`src/rtl/of_ex_pipe_reg.sv`:
```
// of_ex_pipe_reg: OF->EX pipeline register with stall, flush-to-bubble and saturating bubble counter
module of_ex_pipe_reg #(
  parameter int PC_W = 10,
  parameter int DATA_W = 32,
  parameter logic [DATA_W-1:0] NOP_IR = '0,
  parameter int CNT_W = 16
) (
  input  logic              clk,
  input  logic              reset_n,
  input  logic              of_valid,
  input  logic [PC_W-1:0]   of_pc,
  input  logic [DATA_W-1:0] of_branch_target,
  input  logic [DATA_W-1:0] of_op_a,
  input  logic [DATA_W-1:0] of_op_b,
  input  logic [DATA_W-1:0] of_op_2,
  input  logic [DATA_W-1:0] of_ir,
  input  logic              ex_stall,
  input  logic              flush,
  input  logic              clr_count,
  output logic              of_ready,
  output logic              ex_valid,
  output logic [PC_W-1:0]   ex_pc,
  output logic [DATA_W-1:0] ex_branch_target,
  output logic [DATA_W-1:0] ex_op_a,
  output logic [DATA_W-1:0] ex_op_b,
  output logic [DATA_W-1:0] ex_op_2,
  output logic [DATA_W-1:0] ex_ir,
  output logic [CNT_W-1:0]  bubble_count
);
  logic bubble;
  assign of_ready = !ex_stall;
  assign bubble = flush || (!ex_stall && !of_valid);
  // Payload register: flush beats stall beats load; bubbles only touch valid and IR
  always_ff @(posedge clk or negedge reset_n) begin
    if (!reset_n) begin
      ex_valid <= 1'b0;
      ex_pc <= '0;
      ex_branch_target <= '0;
      ex_op_a <= '0;
      ex_op_b <= '0;
      ex_op_2 <= '0;
      ex_ir <= NOP_IR;
    end else if (bubble) begin
      ex_valid <= 1'b0;
      ex_ir <= NOP_IR;
    end else if (!ex_stall) begin
      ex_valid <= 1'b1;
      ex_pc <= of_pc;
      ex_branch_target <= of_branch_target;
      ex_op_a <= of_op_a;
      ex_op_b <= of_op_b;
      ex_op_2 <= of_op_2;
      ex_ir <= of_ir;
    end
  end
  // Bubble counter: clear wins, otherwise count bubble edges and stick at all-ones
  always_ff @(posedge clk or negedge reset_n) begin
    if (!reset_n) bubble_count <= '0;
    else if (clr_count) bubble_count <= '0;
    else if (bubble && bubble_count != '1) bubble_count <= bubble_count + 1'b1;
  end
endmodule

```
`config.mk`:
```
export PLATFORM = asap7
export DESIGN_NAME = of_ex_pipe_reg
export DESIGN_NICKNAME = d
export VERILOG_FILES = /design/src/rtl/of_ex_pipe_reg.sv
export SDC_FILE = /design/constraint.sdc
export NUM_CORES = 1
export LEC_CHECK = 0
export ABC_CLOCK_PERIOD_IN_PS = 835
export BUFFER_PORTS_ARGS = -buffer_cell BUFx4_ASAP7_75t_R
export CAP_MARGIN = 25
export CORE_ASPECT_RATIO = 1.2
export CORE_MARGIN = 1
export CORE_UTILIZATION = 25
export CORNER = TC
export CTS_CLUSTER_SIZE = 14
export DETAILED_ROUTE_END_ITERATION = 10
export SYNTH_ARGS = -nofsm -noshare
export SYNTH_HDL_FRONTEND = slang
export SYNTH_SLANG_ARGS = --single-unit
```
`constraint.sdc`:
```
# times in ps, capacitances in fF
create_clock -name clk -period 835 [get_ports clk]
set_input_delay 167 -clock clk [delete_from_list [all_inputs] [get_ports clk]]
set_output_delay 167 -clock clk [all_outputs]
set_load 3 [all_outputs]
```
Yosys cells after proc, flatten, opt, wreduce, memory -nomap -nowiden
Cells that the tools add are included.
{"block": "totals", "ff_bits": 187, "in_bits": 176, "out_inout_bits": 188, "wordCells": 26}
{"block": "op_classes", "addsub": 1, "n_eq_ne": 2, "mux": 6, "bitwise": 2, "reduce_logical": 7}
{"op": "two-way mux 32 bit", "n": 2}
{"op": "two-way mux 16 bit", "n": 2}
{"op": "adder 16 x 1 -> 16 bit, second input constant", "n": 1}
{"op": "inequality test 16 bit, second input constant", "n": 1}
{"op": "logical AND 1 bit", "n": 2}
{"op": "zero test 1 bit", "n": 2}
{"op": "two-way mux 1 bit", "n": 2}
{"op": "inequality test 2 x 1 -> 1 bit, second input constant", "n": 1}
{"op": "inverter 1 bit", "n": 2}
{"op": "AND reduction 2 bit", "n": 1}
{"op": "nonzero test 2 bit", "n": 1}
{"op": "logical OR 1 bit", "n": 1}

Depth between registers and ports, before layout
Gate-level depths: netlist of run 1.
{"block": "depth", "depth_word": 6, "ltp_mapped": 6, "mapped_depth_nobuf": 4}

Worst setup path after synthesis of run 1
Ideal clock, no wire load.
{"block": "synth_timing", "kind": "in2out", "from": "input port ex_stall", "to": "output port of_ready", "arrival_ps": 183.6, "required_ps": 668.0, "path_slack_ps": 484.4, "stages": 1, "path_buffers": 0, "cell_sequence": "INVx1"}
{"block": "synth_via", "elab_chain_len": 1}
{"item": "from (decl)", "line_no": "17", "source": "input logic ex_stall,"}
{"item": "zero test 1 bit"}
{"item": "to (decl)", "line_no": "20", "source": "output logic of_ready,"}
No other way between the ends.

Final worst setup path of run 1
{"block": "layout_timing", "from": "input port flush", "to": "register ex_op_a[13]"}
{"block": "layout_via", "elab_chain_len": 3}
{"item": "from (decl)", "line_no": "18", "source": "input logic flush,"}
{"item": "logical OR 1 bit", "line_no": "32", "source": "assign bubble = flush || (!ex_stall && !of_valid);"}
{"item": "inverter 1 bit (no line)"}
{"item": "AND reduction 2 bit (no line)"}
{"item": "to (signal assigned)", "line_no": "50", "source": "ex_op_a <= of_op_a;"}
{"item": "to (decl)", "line_no": "24", "source": "output logic [DATA_W-1:0] ex_op_a,"}
No other way between the ends.
A chain may end at the register's enable or synchronous reset.

==> results of run 1 <==
## state kept, by name, indices dropped and copies added, names as in the netlist
| signal | cells |
|---|---|
| ex_valid | 1 |
| bubble_count | 16 |
| ex_op_2 | 32 |
| ex_op_a | 32 |
| ex_ir | 32 |
| ex_branch_target | 32 |
| ex_pc | 10 |
| ex_op_b | 32 |
## cell families (layout without fill, tap and decap cells)
logic type	after synthesis	in the layout
and+or+nand+nor	184	184
DFF	187	187
AOI/OAI and AO/OA	196	196
buffers and inverters	237	596
other	1	187
## stage by stage
stage	setup slack [ps]	hold slack, ps	instances
floorplan	484	67.7	991
global placement	343	70.2	1494
detailed placement	336	69.9	1494
CTS	405	70.0	1525
global route	393	71.5	1526
finish	402	69.9	1526
## worst max-delay path: cells and delay by family
| kind | cells | cell delay, ps |
|---|---|---|
| buffers and inverters | 5 | 169 |
| AOI/OAI and AO/OA | 1 | 25 |
| and+or+nand+nor | 2 | 100 |
## final cells by class
type                       instances  area (um2)  share of cell area, %
sequential                       187        70.9                   40.5
timing repair buffer             374        38.8                   22.1
multi-input combinational        380        36.3                   20.7
inverter                         191        8.35                   4.77
tie                              187        8.18                   4.67
clock buffer                      25        6.69                   3.82
tap                              176        5.13                   2.93
clock inverter                     6       0.787                  0.450
## synth_stat cells (2+ instances only)
library cell / count / share of area, %
AND2x2_ASAP7_75t_R: 3 / 0.22
AND3x1_ASAP7_75t_R: 9 / 0.66
AND5x1_ASAP7_75t_R: 2 / 0.20
AO21x1_ASAP7_75t_R: 142 / 10
AO31x2_ASAP7_75t_R: 3 / 0.59
AO32x1_ASAP7_75t_R: 32 / 3.1
AOI211x1_ASAP7_75t_R: 4 / 0.59
AOI21x1_ASAP7_75t_R: 5 / 0.49
BUFx2_ASAP7_75t_R: 40 / 2.4
BUFx3_ASAP7_75t_R: 3 / 0.22
BUFx6f_ASAP7_75t_R: 3 / 0.37
DFFASRHQNx1_ASAP7_75t_R: 187 / 59
INVx1_ASAP7_75t_R: 191 / 7.0
NAND2x1_ASAP7_75t_R: 3 / 0.22
NAND3x1_ASAP7_75t_R: 2 / 0.27
NOR2x1_ASAP7_75t_R: 145 / 11
NOR3x1_ASAP7_75t_R: 4 / 0.54
OA211x2_ASAP7_75t_R: 4 / 0.39
OA21x2_ASAP7_75t_R: 3 / 0.26
OR3x1_ASAP7_75t_R: 4 / 0.29
OR4x1_ASAP7_75t_R: 3 / 0.26
OR4x2_ASAP7_75t_R: 4 / 0.39
OR5x2_ASAP7_75t_R: 2 / 0.22
## metal layers
layer	vias to the layer above	global-route usage, %	wire (um)
M4	226	3.43	355
M3	595	12.2	1400
M7	-	0	0
M1	3386	-	-
M6	0	0	0
M2	4710	13.7	1080
M5	2	3.63	238
## worst paths after layout
path,start,end,slack (ps),cells after the start
min in group asynchronous,reset_n,ex_op_a[10]$_DFFE_PN0P_,86,1
worst max-delay path,flush,ex_op_a[13]$_DFFE_PN0P_,402,8
worst min register to register,ex_valid$_DFFE_PN0P_,ex_valid$_DFFE_PN0P_,70,2
worst min-delay path,ex_valid$_DFFE_PN0P_,ex_valid$_DFFE_PN0P_,70,2
max in group asynchronous,reset_n,ex_op_2[3]$_DFFE_PN0P_,586,3
worst max register to register,bubble_count[4]$_DFFE_PN0P_,bubble_count[3]$_DFFE_PN0P_,493,4
## power by group through the flow
stage                     combinational (W)  clock [W]  sequential, W
after floorplan                    0.000117          0       0.000274
after global placement             0.000215          0       0.000277
after detailed placement           0.000216          0       0.000277
after CTS                          0.000217   0.000287       0.000273
after global routing               0.000225   0.000296       0.000275
final                              0.000215   0.000282       0.000273
==> impl_metrics.prom, run 1 <==
# TYPE chip_impl_metric gauge
chip_impl_info{name="critical_path.endpoint_type",value="flip-flop"} 1
chip_impl_metric{name="synth_compound_gate_area_share",unit="%"} 16.3
chip_impl_metric{name="area_delta_synth_final",unit="%"} 46.9
chip_impl_metric{name="floorplan.die.height",unit="um"} 25.9
chip_impl_metric{name="required",unit="ps"} 901
chip_impl_metric{name="count_of_routing_violations_after_the_opening_detailed_route_iteration",unit=""} 241
chip_impl_metric{name="synth.ff_latch_count",unit=""} 187
chip_impl_metric{name="antenna-diode-count",unit=""} 0
chip_impl_metric{name="internal_power_consumption",unit="W"} 0.000533
chip_impl_metric{name="power.share.sequential",unit="%"} 35.5
chip_impl_metric{name="die_area",unit="um2"} 568
chip_impl_metric{name="max_slew_headroom",unit="%"} 31.0
chip_impl_info{name="slowest_stage",value="AND3x1_ASAP7_75t_R"} 1
chip_impl_metric{name="final.setup_skew",unit="ps"} 6.68
chip_impl_metric{name="grtUsageTotal",unit="%"} 6.64
chip_impl_info{name="worstPathCellList",value="BUFx4 -> INVx1 -> BUFx3 -> AND3x1 -> BUFx6f -> BUFx6f -> NOR2x1 -> AO21x1"} 1
chip_impl_metric{name="first_global_vias",unit=""} 8396
chip_impl_metric{name="power.share.clock",unit="%"} 36.6
chip_impl_metric{name="route.antenna.remaining_nets",unit=""} 0
chip_impl_info{name="worstSetupStartpointType",value="input pin"} 1
chip_impl_metric{name="detail_route.first_pass.iterations",unit=""} 3
chip_impl_metric{name="comb_power_share",unit="%"} 28.0
chip_impl_info{name="cts_tree",value="done"} 1
chip_impl_metric{name="final_max_slew_viol_count",unit=""} 0
chip_impl_metric{name="ctsLongestPathBuffers",unit=""} 2
chip_impl_info{name="outcome",value="complete, no violations"} 1
chip_impl_metric{name="cts_setup_buffers",unit=""} 0
chip_impl_metric{name="finish.instance_area",unit="um2"} 175
chip_impl_metric{name="port-buffer-count",unit=""} 363
chip_impl_metric{name="synth_instances",unit=""} 805
chip_impl_metric{name="hold_fails_final_rpt",unit=""} 0
chip_impl_metric{name="wire_length_of_the_first_global_routing_pass",unit="um"} 4720
chip_impl_metric{name="synthAdderAreaFrac",unit="%"} 0
chip_impl_metric{name="grt_max_degree",unit=""} 99
chip_impl_metric{name="floorplan.die.width",unit="um"} 21.9
chip_impl_metric{name="post-layout-total-power",unit="W"} 0.000770
chip_impl_metric{name="worst_setup_hold_path_clk_slew",unit="ps"} 14
chip_impl_metric{name="timing.final.crit_share",unit="%"} 51.8
chip_impl_metric{name="yosys.cell_types.count",unit=""} 30
chip_impl_metric{name="post_cts_resize_count",unit=""} 0
chip_impl_metric{name="grt_remaining_overflow",unit=""} 0
chip_impl_metric{name="critical_path.max_fanout",unit=""} 39
chip_impl_metric{name="final.setup.tns",unit="ps"} 0
chip_impl_metric{name="ioPinCount",unit=""} 364
chip_impl_metric{name="detail_placement_hpwl",unit="um"} 2380
chip_impl_metric{name="floorplan.initialDensity",unit="%"} 25.2
chip_impl_metric{name="synth_async_sr_flop_share",unit="%"} 100
chip_impl_metric{name="p_sw_share",unit="%"} 30.7
chip_impl_metric{name="synthesis.area",unit="um2"} 119
chip_impl_metric{name="total_leakage_power",unit="nW"} 126
chip_impl_metric{name="drv.max_cap_violation_count",unit=""} 0
chip_impl_info{name="cp_common_cell",value="BUFx6f_ASAP7_75t_R"} 1
chip_impl_metric{name="wl",unit="um"} 3080
chip_impl_metric{name="worst_path_largest_cell_delay",unit="ps"} 81
chip_impl_metric{name="worst_skew_pair_latency",unit="ps"} 82
chip_impl_metric{name="maxClockFrequency",unit="MHz"} 2310
chip_impl_metric{name="layout-drive-gt1-share",unit="%"} 31.7
chip_impl_metric{name="tightestPinTransition",unit="ps"} 221
chip_impl_metric{name="vdd_drop_max",unit="V"} 0.00178
chip_impl_metric{name="final_period_minus_worst_setup_slack",unit="ps"} 433
chip_impl_metric{name="detail_route.wl_per_cell",unit="um"} 2.02
chip_impl_metric{name="detail_route.vias_per_cell",unit=""} 5.84
chip_impl_metric{name="critical_path_arrival",unit="ps"} 499
chip_impl_info{name="synth_top_flop_cell",value="DFFASRHQNx1_ASAP7_75t_R"} 1
chip_impl_metric{name="final_layout_fill_cell_count",unit=""} 2251
chip_impl_metric{name="placement_rows",unit=""} 88
chip_impl_metric{name="setup_viol_count_final",unit=""} 0
chip_impl_metric{name="synth-warning-count",unit=""} 1
chip_impl_info{name="synth_comb_area_leader",value="compound AO/OA/AOI/OAI gates"} 1
chip_impl_info{name="worst_hold_path_type",value="reg2reg"} 1
chip_impl_metric{name="cts.sinks",unit=""} 187
chip_impl_metric{name="net_count_final",unit=""} 1514
chip_impl_metric{name="dr_total_vias",unit=""} 8919
chip_impl_metric{name="detail_route.drc_violations",unit=""} 0
chip_impl_metric{name="cts_hold_buffers",unit=""} 0
chip_impl_metric{name="power_per_cell_area",unit="nW/um2"} 4400
chip_impl_info{name="final_cell_mix",value="362 x BUFx4_ASAP7_75t_R, 191 x INVx1_ASAP7_75t_R, 187 x DFFASRHQNx1_ASAP7_75t_R, 187 x TIEHIx1_ASAP7_75t_R, 145 x NOR2x1_ASAP7_75t_R"} 1
chip_impl_metric{name="synth.yosys.seq_area_share",unit="%"} 59.5
chip_impl_info{name="worstSetupPathType",value="in2reg"} 1
chip_impl_metric{name="synth_area_per_cell",unit="um2"} 0.148
chip_impl_metric{name="postLayoutCoreUtil",unit="%"} 37.1
chip_impl_info{name="rsz_0062_raised_after_global_routing",value="no"} 1
chip_impl_metric{name="net-switching-power",unit="W"} 0.000237
chip_impl_metric{name="core-area",unit="um2"} 472
chip_impl_metric{name="routabilityCongestion",unit=""} 0.559
chip_impl_metric{name="synth_xor_area_share",unit="%"} 0
chip_impl_metric{name="htree_num_levels",unit=""} 4
chip_impl_metric{name="placed_instance_area",unit="um2"} 167
chip_impl_metric{name="yosys.area_share.simple",unit="%"} 14.2
chip_impl_info{name="cts_root_buffer",value="BUFx8_ASAP7_75t_R"} 1
chip_impl_metric{name="numCtsBuffers",unit=""} 17
chip_impl_info{name="layout.cells.most_common",value="BUFx4_ASAP7_75t_R"} 1
No activity file was read; power rests on OpenSTA's default activity.
==> run 2, diff against run 1 <==
- ABC_CLOCK_PERIOD_IN_PS: 835 -> 400
- clock period: 835 -> 400 ps (I/O delays scaled with it)
==> run 2 against run 1 <==
Compared with the run above: sequential share of layout area decreased by 0.23 points; die area unchanged; sequential power increased by 110%; total power increased by 110%; largest cell class unchanged; sequential cell count unchanged.
==> impl_metrics.prom, run 2 (synthesis gave the netlist of run 1 again) <==
# TYPE chip_impl_metric gauge
chip_impl_info{name="layout.cells.most_common",value="BUFx4_ASAP7_75t_R"} 1
chip_impl_info{name="slowest_stage",value="OR4x2_ASAP7_75t_R"} 1
chip_impl_info{name="worstSetupStartpointType",value="flip-flop"} 1
chip_impl_metric{name="gr-usage-m3",unit="%"} 12.6
chip_impl_metric{name="post-place-cells",unit=""} 1507
chip_impl_info{name="worstPathCellList",value="OR4x2 -> OR4x2 -> NAND2x1 -> OA211x2"} 1
chip_impl_metric{name="internal_power_consumption",unit="W"} 0.00111
chip_impl_metric{name="first_global_vias",unit=""} 8761
chip_impl_info{name="busiest_layer",value="M2"} 1
chip_impl_metric{name="grt_max_degree",unit=""} 73
chip_impl_metric{name="die_area",unit="um2"} 568
chip_impl_metric{name="floorplan.die.width",unit="um"} 21.9
chip_impl_metric{name="total_leakage_power",unit="nW"} 128
chip_impl_metric{name="setup_viol_count_final",unit=""} 0
chip_impl_info{name="critical_path.endpoint_type",value="flip-flop"} 1
chip_impl_metric{name="postLayoutCoreUtil",unit="%"} 37.3
chip_impl_metric{name="dr_total_vias",unit=""} 9002
chip_impl_metric{name="required",unit="ps"} 459
chip_impl_metric{name="power.share.clock",unit="%"} 36.3
chip_impl_metric{name="globalRoutem2Util",unit="%"} 13.3
chip_impl_metric{name="port-buffer-count",unit=""} 363
chip_impl_metric{name="final.setup.tns",unit="ps"} 0
chip_impl_metric{name="route.antenna.remaining_nets",unit=""} 0
chip_impl_metric{name="numCtsBuffers",unit=""} 17
chip_impl_metric{name="final_layout_fill_cell_count",unit=""} 2253
chip_impl_metric{name="ctsLongestPathBuffers",unit=""} 2
chip_impl_metric{name="layout-drive-gt1-share",unit="%"} 32.5
chip_impl_metric{name="floorplan.die.height",unit="um"} 25.9
chip_impl_metric{name="reg2reg_setup_slack",unit="ps"} 72
chip_impl_metric{name="power.share.sequential",unit="%"} 35.5
chip_impl_info{name="rsz_0062_raised_after_global_routing",value="no"} 1
chip_impl_metric{name="p_sw_share",unit="%"} 31.0
chip_impl_metric{name="worst_path_largest_cell_delay",unit="ps"} 88
chip_impl_metric{name="cts.sinks",unit=""} 187
chip_impl_metric{name="area_delta_synth_final",unit="%"} 47.7
chip_impl_metric{name="core-area",unit="um2"} 472
chip_impl_metric{name="tightestPinTransition",unit="ps"} 95.3
chip_impl_metric{name="hold_fails_final_rpt",unit=""} 0
chip_impl_metric{name="detail_route.vias_per_cell",unit=""} 5.84
chip_impl_info{name="worst_hold_path_type",value="in2async"} 1
chip_impl_metric{name="floorplan.initialDensity",unit="%"} 25.2
chip_impl_metric{name="detail_route.drc_violations",unit=""} 0
chip_impl_info{name="crit_family",value="simple AND/OR/NAND/NOR gates"} 1
chip_impl_metric{name="critical_path_arrival",unit="ps"} 388
chip_impl_metric{name="reg2regPathDepth",unit=""} 4
chip_impl_metric{name="globalRoutem4Util",unit="%"} 4.33
chip_impl_metric{name="count_of_routing_violations_after_the_opening_detailed_route_iteration",unit=""} 208
chip_impl_metric{name="final_period_minus_worst_setup_slack",unit="ps"} 328
chip_impl_metric{name="ioPinCount",unit=""} 364
chip_impl_metric{name="antenna-diode-count",unit=""} 0
chip_impl_metric{name="drv.max_cap_violation_count",unit=""} 0
chip_impl_metric{name="htree_num_levels",unit=""} 4
chip_impl_metric{name="vdd_drop_max",unit="V"} 0.00369
chip_impl_info{name="regToRegStartpoint",value="bubble_count[0]$_DFFE_PN0P_"} 1
chip_impl_metric{name="post_cts_resize_count",unit=""} 0
chip_impl_metric{name="maxClockFrequency",unit="MHz"} 3040
chip_impl_metric{name="wire_length_of_the_first_global_routing_pass",unit="um"} 4810
chip_impl_metric{name="critical_path.max_fanout",unit=""} 20
chip_impl_info{name="outcome",value="complete, no violations"} 1
chip_impl_metric{name="max_slew_headroom",unit="%"} 70.2
chip_impl_metric{name="critical_path_buf_inv_count",unit=""} 0
chip_impl_info{name="rr_endpoint",value="bubble_count[6]$_DFFE_PN0P_"} 1
chip_impl_metric{name="final.setup_skew",unit="ps"} 6.56
chip_impl_metric{name="post-layout-total-power",unit="W"} 0.00160
chip_impl_metric{name="detail_placement_hpwl",unit="um"} 2460
chip_impl_metric{name="post_layout_nonfiller_instances",unit=""} 1541
chip_impl_metric{name="net_count_final",unit=""} 1528
chip_impl_metric{name="routabilityCongestion",unit=""} 0.558
chip_impl_info{name="worstSetupPathType",value="reg2reg"} 1
chip_impl_metric{name="final_max_slew_viol_count",unit=""} 0
chip_impl_metric{name="grt_remaining_overflow",unit=""} 0
chip_impl_info{name="cts_tree",value="done"} 1
chip_impl_metric{name="net-switching-power",unit="W"} 0.000497
chip_impl_metric{name="detail_route.wl_per_cell",unit="um"} 2.05
chip_impl_metric{name="detail_route.first_pass.iterations",unit=""} 6
chip_impl_metric{name="timing.final.crit_share",unit="%"} 82.1
chip_impl_metric{name="wl",unit="um"} 3160
chip_impl_metric{name="worst_skew_pair_latency",unit="ps"} 81
chip_impl_info{name="cts_root_buffer",value="BUFx8_ASAP7_75t_R"} 1
chip_impl_info{name="cp_common_cell",value="OR4x2_ASAP7_75t_R"} 1
chip_impl_info{name="final_cell_mix",value="362 x BUFx4_ASAP7_75t_R, 191 x INVx1_ASAP7_75t_R, 187 x DFFASRHQNx1_ASAP7_75t_R, 187 x TIEHIx1_ASAP7_75t_R, 145 x NOR2x1_ASAP7_75t_R"} 1
chip_impl_metric{name="grtUsageTotal",unit="%"} 6.77
chip_impl_metric{name="comb_power_share",unit="%"} 28.2
chip_impl_metric{name="power_per_cell_area",unit="nW/um2"} 9110
chip_impl_metric{name="placement_rows",unit=""} 88
chip_impl_metric{name="worst_setup_hold_path_clk_slew",unit="ps"} 16
-- run 2: cell types whose count changed in the layout (fill, tap and decap cells not counted) --
| cell | before | now |
|---|---|---|
| BUFx6f_ASAP7_75t_R | 5 | 6 |
| BUFx10_ASAP7_75t_R | 4 | 3 |
| CKINVDCx5p33_ASAP7_75t_R | 1 | 0 |
| BUFx2_ASAP7_75t_R | 1 | 3 |
| INVx3_ASAP7_75t_R | 1 | 2 |
| INVx5_ASAP7_75t_R | 1 | 2 |
| BUFx3_ASAP7_75t_R | 4 | 16 |
-- run 2: worst reg2reg max path, delay by kind of cell (launching register included) --
| kind | cells | stage delay (ps) |
|---|---|---|
| flops | 1 | 82 |
| simple gates | 3 | 192 |
| compound gates | 1 | 34 |
-- run 2: metrics by stage --
| stage | instance area [um2] | worst slack [ps] | hold slack [ps] |
|---|---|---|---|
| after floorplan | 127 | 117 | 58.8 |
| after global placement | 168 | 72.5 | 70.6 |
| final | 176 | 71.5 | 15.1 |
| after global routing | 176 | 66.1 | 12.2 |
| after CTS | 176 | 72.7 | 18.9 |
| after detailed placement | 168 | 71.7 | 70.8 |
-- run 2: power by group through the flow --
| stage | clock, W | combinational (W) | sequential, W |
|---|---|---|---|
| 2_1_floorplan | 0 | 0.000244 | 0.000572 |
| 3_3_place_gp | 0 | 0.000451 | 0.000579 |
| 3_5_place_dp | 0 | 0.000454 | 0.000579 |
| 4_1_cts | 0.000593 | 0.000455 | 0.000571 |
| 5_1_grt | 0.000611 | 0.000472 | 0.000575 |
| 6_report | 0.000583 | 0.000452 | 0.000570 |
-- run 2: how the worst max path moves through the flow --
stage	to	from	depth (start not counted)
finish	bubble_count[6]$_DFFE_PN0P_	bubble_count[0]$_DFFE_PN0P_	4
global route	bubble_count[6]$_DFFE_PN0P_	bubble_count[0]$_DFFE_PN0P_	4
detailed placement	ex_op_a[10]$_DFFE_PN0P_	ex_stall	7
global placement	ex_op_b[12]$_DFFE_PN0P_	ex_stall	7
CTS	bubble_count[6]$_DFFE_PN0P_	bubble_count[0]$_DFFE_PN0P_	4
floorplan	bubble_count[6]$_DFFE_PN0P_	bubble_count[4]$_DFFE_PN0P_	6
-- run 2: per-layer routing --
metal  vias to the layer above  wire, um
M7                           -         0
M6                           0         0
M5                           4       240
M4                         230       414
M3                         612      1440
M2                        4741      1070
M1                        3415         -
-- run 2: cell type report --
cell class | instances | area, um2 | area share, %
multi-input combinational | 380 | 36.3 | 20.6
clock buffer | 25 | 6.56 | 3.73
sequential | 187 | 70.9 | 40.3
tap | 176 | 5.13 | 2.91
timing repair buffer | 388 | 40.1 | 22.7
clock inverter | 7 | 0.642 | 0.364
inverter | 191 | 8.35 | 4.74
tie | 187 | 8.18 | 4.64
-- run 2: timing repair --
action,in CTS,in global routing
hold buffers,0,1
endpoints found under the hold margin,0,6
setup buffers,0,0
==> run 3, diff against run 2 <==
- ABC_CLOCK_PERIOD_IN_PS: 400 -> 330
- clock period: 400 -> 330 ps (I/O delays scaled with it)
==> run 3 against run 2 <==
Compared with the run above: total power is 23% higher; worst setup slack worse by 59 ps; critical endpoint unchanged; final area grew 0.86%; sequential share of layout area shrank 0.34 points; clock skew grew 0.093 ps; sequential cell count is the same; hold slack worse by 6.3 ps; combinational power increased by 22%; largest power group unchanged; sequential power increased by 21%; via count is 0.91% higher.
==> impl_metrics.prom, run 3 (synthesis gave the netlist of run 1 again) <==
# TYPE chip_impl_metric gauge
chip_impl_info{name="cp_common_cell",value="OR4x2_ASAP7_75t_R"} 1
chip_impl_metric{name="internal_power_consumption",unit="W"} 0.00136
chip_impl_metric{name="area_used_by_multi_input_combinational_logic",unit="um2"} 36.3
chip_impl_metric{name="grt_max_degree",unit=""} 71
chip_impl_metric{name="tightestPinTransition",unit="ps"} 240
chip_impl_metric{name="numCtsBuffers",unit=""} 17
chip_impl_metric{name="placement_rows",unit=""} 88
chip_impl_metric{name="worst_skew_pair_latency",unit="ps"} 81
chip_impl_metric{name="final_layout_fill_cell_count",unit=""} 2278
chip_impl_metric{name="dr_total_vias",unit=""} 9084
chip_impl_metric{name="power.share.sequential",unit="%"} 35.0
chip_impl_metric{name="power_per_cell_area",unit="nW/um2"} 11100
chip_impl_info{name="crit_family",value="simple AND/OR/NAND/NOR gates"} 1
chip_impl_info{name="slowest_stage",value="OR4x2_ASAP7_75t_R"} 1
chip_impl_metric{name="required",unit="ps"} 389
chip_impl_metric{name="critical_path_buf_inv_count",unit=""} 0
chip_impl_metric{name="detail_route.wl_per_cell",unit="um"} 2.01
chip_impl_metric{name="layout-drive-gt1-share",unit="%"} 32.8
chip_impl_info{name="hold_path.startpoint",value="clr_count"} 1
chip_impl_metric{name="critical_path.max_fanout",unit=""} 20
chip_impl_metric{name="detail_placement_hpwl",unit="um"} 2430
chip_impl_metric{name="final.setup.tns",unit="ps"} 0
chip_impl_info{name="cts_tree",value="done"} 1
chip_impl_metric{name="final_max_slew_viol_count",unit=""} 0
chip_impl_metric{name="grtUsageTotal",unit="%"} 6.70
chip_impl_metric{name="hold_fails_final_rpt",unit=""} 0
chip_impl_info{name="worstSetupPathType",value="reg2reg"} 1
chip_impl_metric{name="net-switching-power",unit="W"} 0.000609
chip_impl_metric{name="detail_route.vias_per_cell",unit=""} 5.86
chip_impl_metric{name="critical_path_arrival",unit="ps"} 377
chip_impl_info{name="worstPathCellList",value="OR4x2 -> OR4x2 -> NAND2x1 -> OA211x2"} 1
chip_impl_metric{name="floorplan.die.width",unit="um"} 21.9
chip_impl_metric{name="wire_length_of_the_first_global_routing_pass",unit="um"} 4800
chip_impl_metric{name="first_global_vias",unit=""} 8617
chip_impl_metric{name="power.share.clock",unit="%"} 37.1
chip_impl_metric{name="core-area",unit="um2"} 472
chip_impl_info{name="rsz_0062_raised_after_global_routing",value="no"} 1
chip_impl_metric{name="comb_power_share",unit="%"} 27.9
chip_impl_metric{name="hold_ws",unit="ps"} 8.81
chip_impl_metric{name="vdd_drop_max",unit="V"} 0.00430
chip_impl_metric{name="htree_num_levels",unit=""} 4
chip_impl_metric{name="final.setup_skew",unit="ps"} 6.65
chip_impl_metric{name="worst_hold_path.num_cells",unit=""} 2
chip_impl_metric{name="port-buffer-count",unit=""} 363
chip_impl_metric{name="net_count_final",unit=""} 1536
chip_impl_info{name="final_cell_mix",value="362 x BUFx4_ASAP7_75t_R, 191 x INVx1_ASAP7_75t_R, 187 x DFFASRHQNx1_ASAP7_75t_R, 187 x TIEHIx1_ASAP7_75t_R, 145 x NOR2x1_ASAP7_75t_R"} 1
chip_impl_info{name="outcome",value="complete, no violations"} 1
chip_impl_metric{name="worst_setup_hold_path_clk_slew",unit="ps"} 14
chip_impl_metric{name="p_sw_share",unit="%"} 30.9
chip_impl_metric{name="floorplan.die.height",unit="um"} 25.9
chip_impl_metric{name="wl",unit="um"} 3120
chip_impl_metric{name="die_area",unit="um2"} 568
chip_impl_info{name="cts_root_buffer",value="BUFx8_ASAP7_75t_R"} 1
chip_impl_metric{name="ff_latch_area",unit="um2"} 70.9
chip_impl_metric{name="grt_remaining_overflow",unit=""} 0
chip_impl_metric{name="timing.final.crit_share",unit="%"} 96.4
chip_impl_metric{name="floorplan.initialDensity",unit="%"} 25.2
chip_impl_metric{name="route.antenna.remaining_nets",unit=""} 0
chip_impl_metric{name="final_period_minus_worst_setup_slack",unit="ps"} 318
chip_impl_info{name="critical_path.endpoint_type",value="flip-flop"} 1
chip_impl_metric{name="area_delta_synth_final",unit="%"} 49.0
chip_impl_metric{name="setup_viol_count_final",unit=""} 0
chip_impl_metric{name="max_slew_headroom",unit="%"} 25.0
chip_impl_info{name="layout.cells.most_common",value="BUFx4_ASAP7_75t_R"} 1
chip_impl_info{name="worst_hold_path_type",value="in2reg"} 1
chip_impl_metric{name="drv.max_cap_violation_count",unit=""} 0
chip_impl_metric{name="reg2regPathDepth",unit=""} 4
chip_impl_info{name="regToRegStartpoint",value="bubble_count[3]$_DFFE_PN0P_"} 1
chip_impl_metric{name="total_leakage_power",unit="nW"} 130
chip_impl_metric{name="detail_route.drc_violations",unit=""} 0
chip_impl_metric{name="count_of_routing_violations_after_the_opening_detailed_route_iteration",unit=""} 279
chip_impl_info{name="hold_path_end",value="bubble_count[13]$_DFFE_PN0P_"} 1
chip_impl_metric{name="detail_route.first_pass.iterations",unit=""} 4
chip_impl_info{name="worstSetupStartpointType",value="flip-flop"} 1
chip_impl_metric{name="cts.sinks",unit=""} 187
chip_impl_info{name="rr_endpoint",value="bubble_count[6]$_DFFE_PN0P_"} 1
chip_impl_metric{name="ctsLongestPathBuffers",unit=""} 2
chip_impl_metric{name="routabilityCongestion",unit=""} 0.554
chip_impl_metric{name="reg2reg_setup_slack",unit="ps"} 12
chip_impl_metric{name="antenna-diode-count",unit=""} 0
chip_impl_metric{name="worst_path_largest_cell_delay",unit="ps"} 87
chip_impl_metric{name="maxClockFrequency",unit="MHz"} 3150
chip_impl_metric{name="ioPinCount",unit=""} 364
## run 3: area by class of cell
| cell class | instances | area share (%) |
|---|---|---|
| Tie cell | 187 | 4.61 |
| Multi-Input combinational cell | 380 | 20.4 |
| Timing Repair Buffer | 396 | 23.0 |
| Clock inverter | 8 | 0.681 |
| Clock buffer | 24 | 3.78 |
| Sequential cell | 187 | 39.9 |
| Inverter | 191 | 4.70 |
| Tap cell | 176 | 2.89 |
## run 3: power groups by stage
stage | Combinational, W | Sequential, W | Clock [W]
2_1_floorplan | 0.000295 | 0.000694 | 0
3_3_place_gp | 0.000552 | 0.000699 | 0
3_5_place_dp | 0.000554 | 0.000700 | 0
4_1_cts | 0.000556 | 0.000690 | 0.000747
5_1_grt | 0.000576 | 0.000695 | 0.000768
6_report | 0.000551 | 0.000689 | 0.000732
## run 3: timing repair
| action | CTS | global route |
|---|---|---|
| hold buffers | 1 | 1 |
| endpoints found under the hold margin | 5 | 2 |
| resized for setup | 0 | 0 |
| setup buffers | 0 | 0 |
## run 3: per-layer routing
| metal | GRT usage [%] | vias to the layer above | wire length [um] |
|---|---|---|---|
| M7 | 0 | - | 0 |
| M6 | 0 | 0 | 0 |
| M5 | 4.07 | 0 | 278 |
| M4 | 3.47 | 235 | 377 |
| M3 | 12.3 | 643 | 1380 |
| M2 | 13.5 | 4775 | 1080 |
| M1 | - | 3431 | - |
## run 3: worst register-to-register path, stage delays in order, from the launching register on
cell	delay, ps
DFFASRHQNx1_ASAP7_75t_R	73
OR4x2_ASAP7_75t_R	63
OR4x2_ASAP7_75t_R	88
NAND2x1_ASAP7_75t_R	40
OA211x2_ASAP7_75t_R	34
## run 3: worst max path at each step
stage,endpoint,from,depth (start not counted)
final,bubble_count[6]$_DFFE_PN0P_,bubble_count[3]$_DFFE_PN0P_,4
after global routing,bubble_count[6]$_DFFE_PN0P_,bubble_count[3]$_DFFE_PN0P_,4
after CTS,bubble_count[6]$_DFFE_PN0P_,bubble_count[3]$_DFFE_PN0P_,4
after detailed placement,bubble_count[6]$_DFFE_PN0P_,bubble_count[3]$_DFFE_PN0P_,4
after global placement,bubble_count[6]$_DFFE_PN0P_,bubble_count[3]$_DFFE_PN0P_,4
after floorplan,bubble_count[6]$_DFFE_PN0P_,bubble_count[4]$_DFFE_PN0P_,6
## run 3: stage by stage
stage                     worst slack (ps)  area [um2]  utilization, %  cells  power, W
final                                 12.0         178            37.6   1549   0.00197
after global routing                  6.26         178            37.6   1549   0.00204
after CTS                             12.3         178            37.6   1548   0.00199
after detailed placement              17.6         170            35.9   1515   0.00125
after global placement                19.9         170            35.9   1515   0.00125
after floorplan                       46.6         127               -    991  0.000989
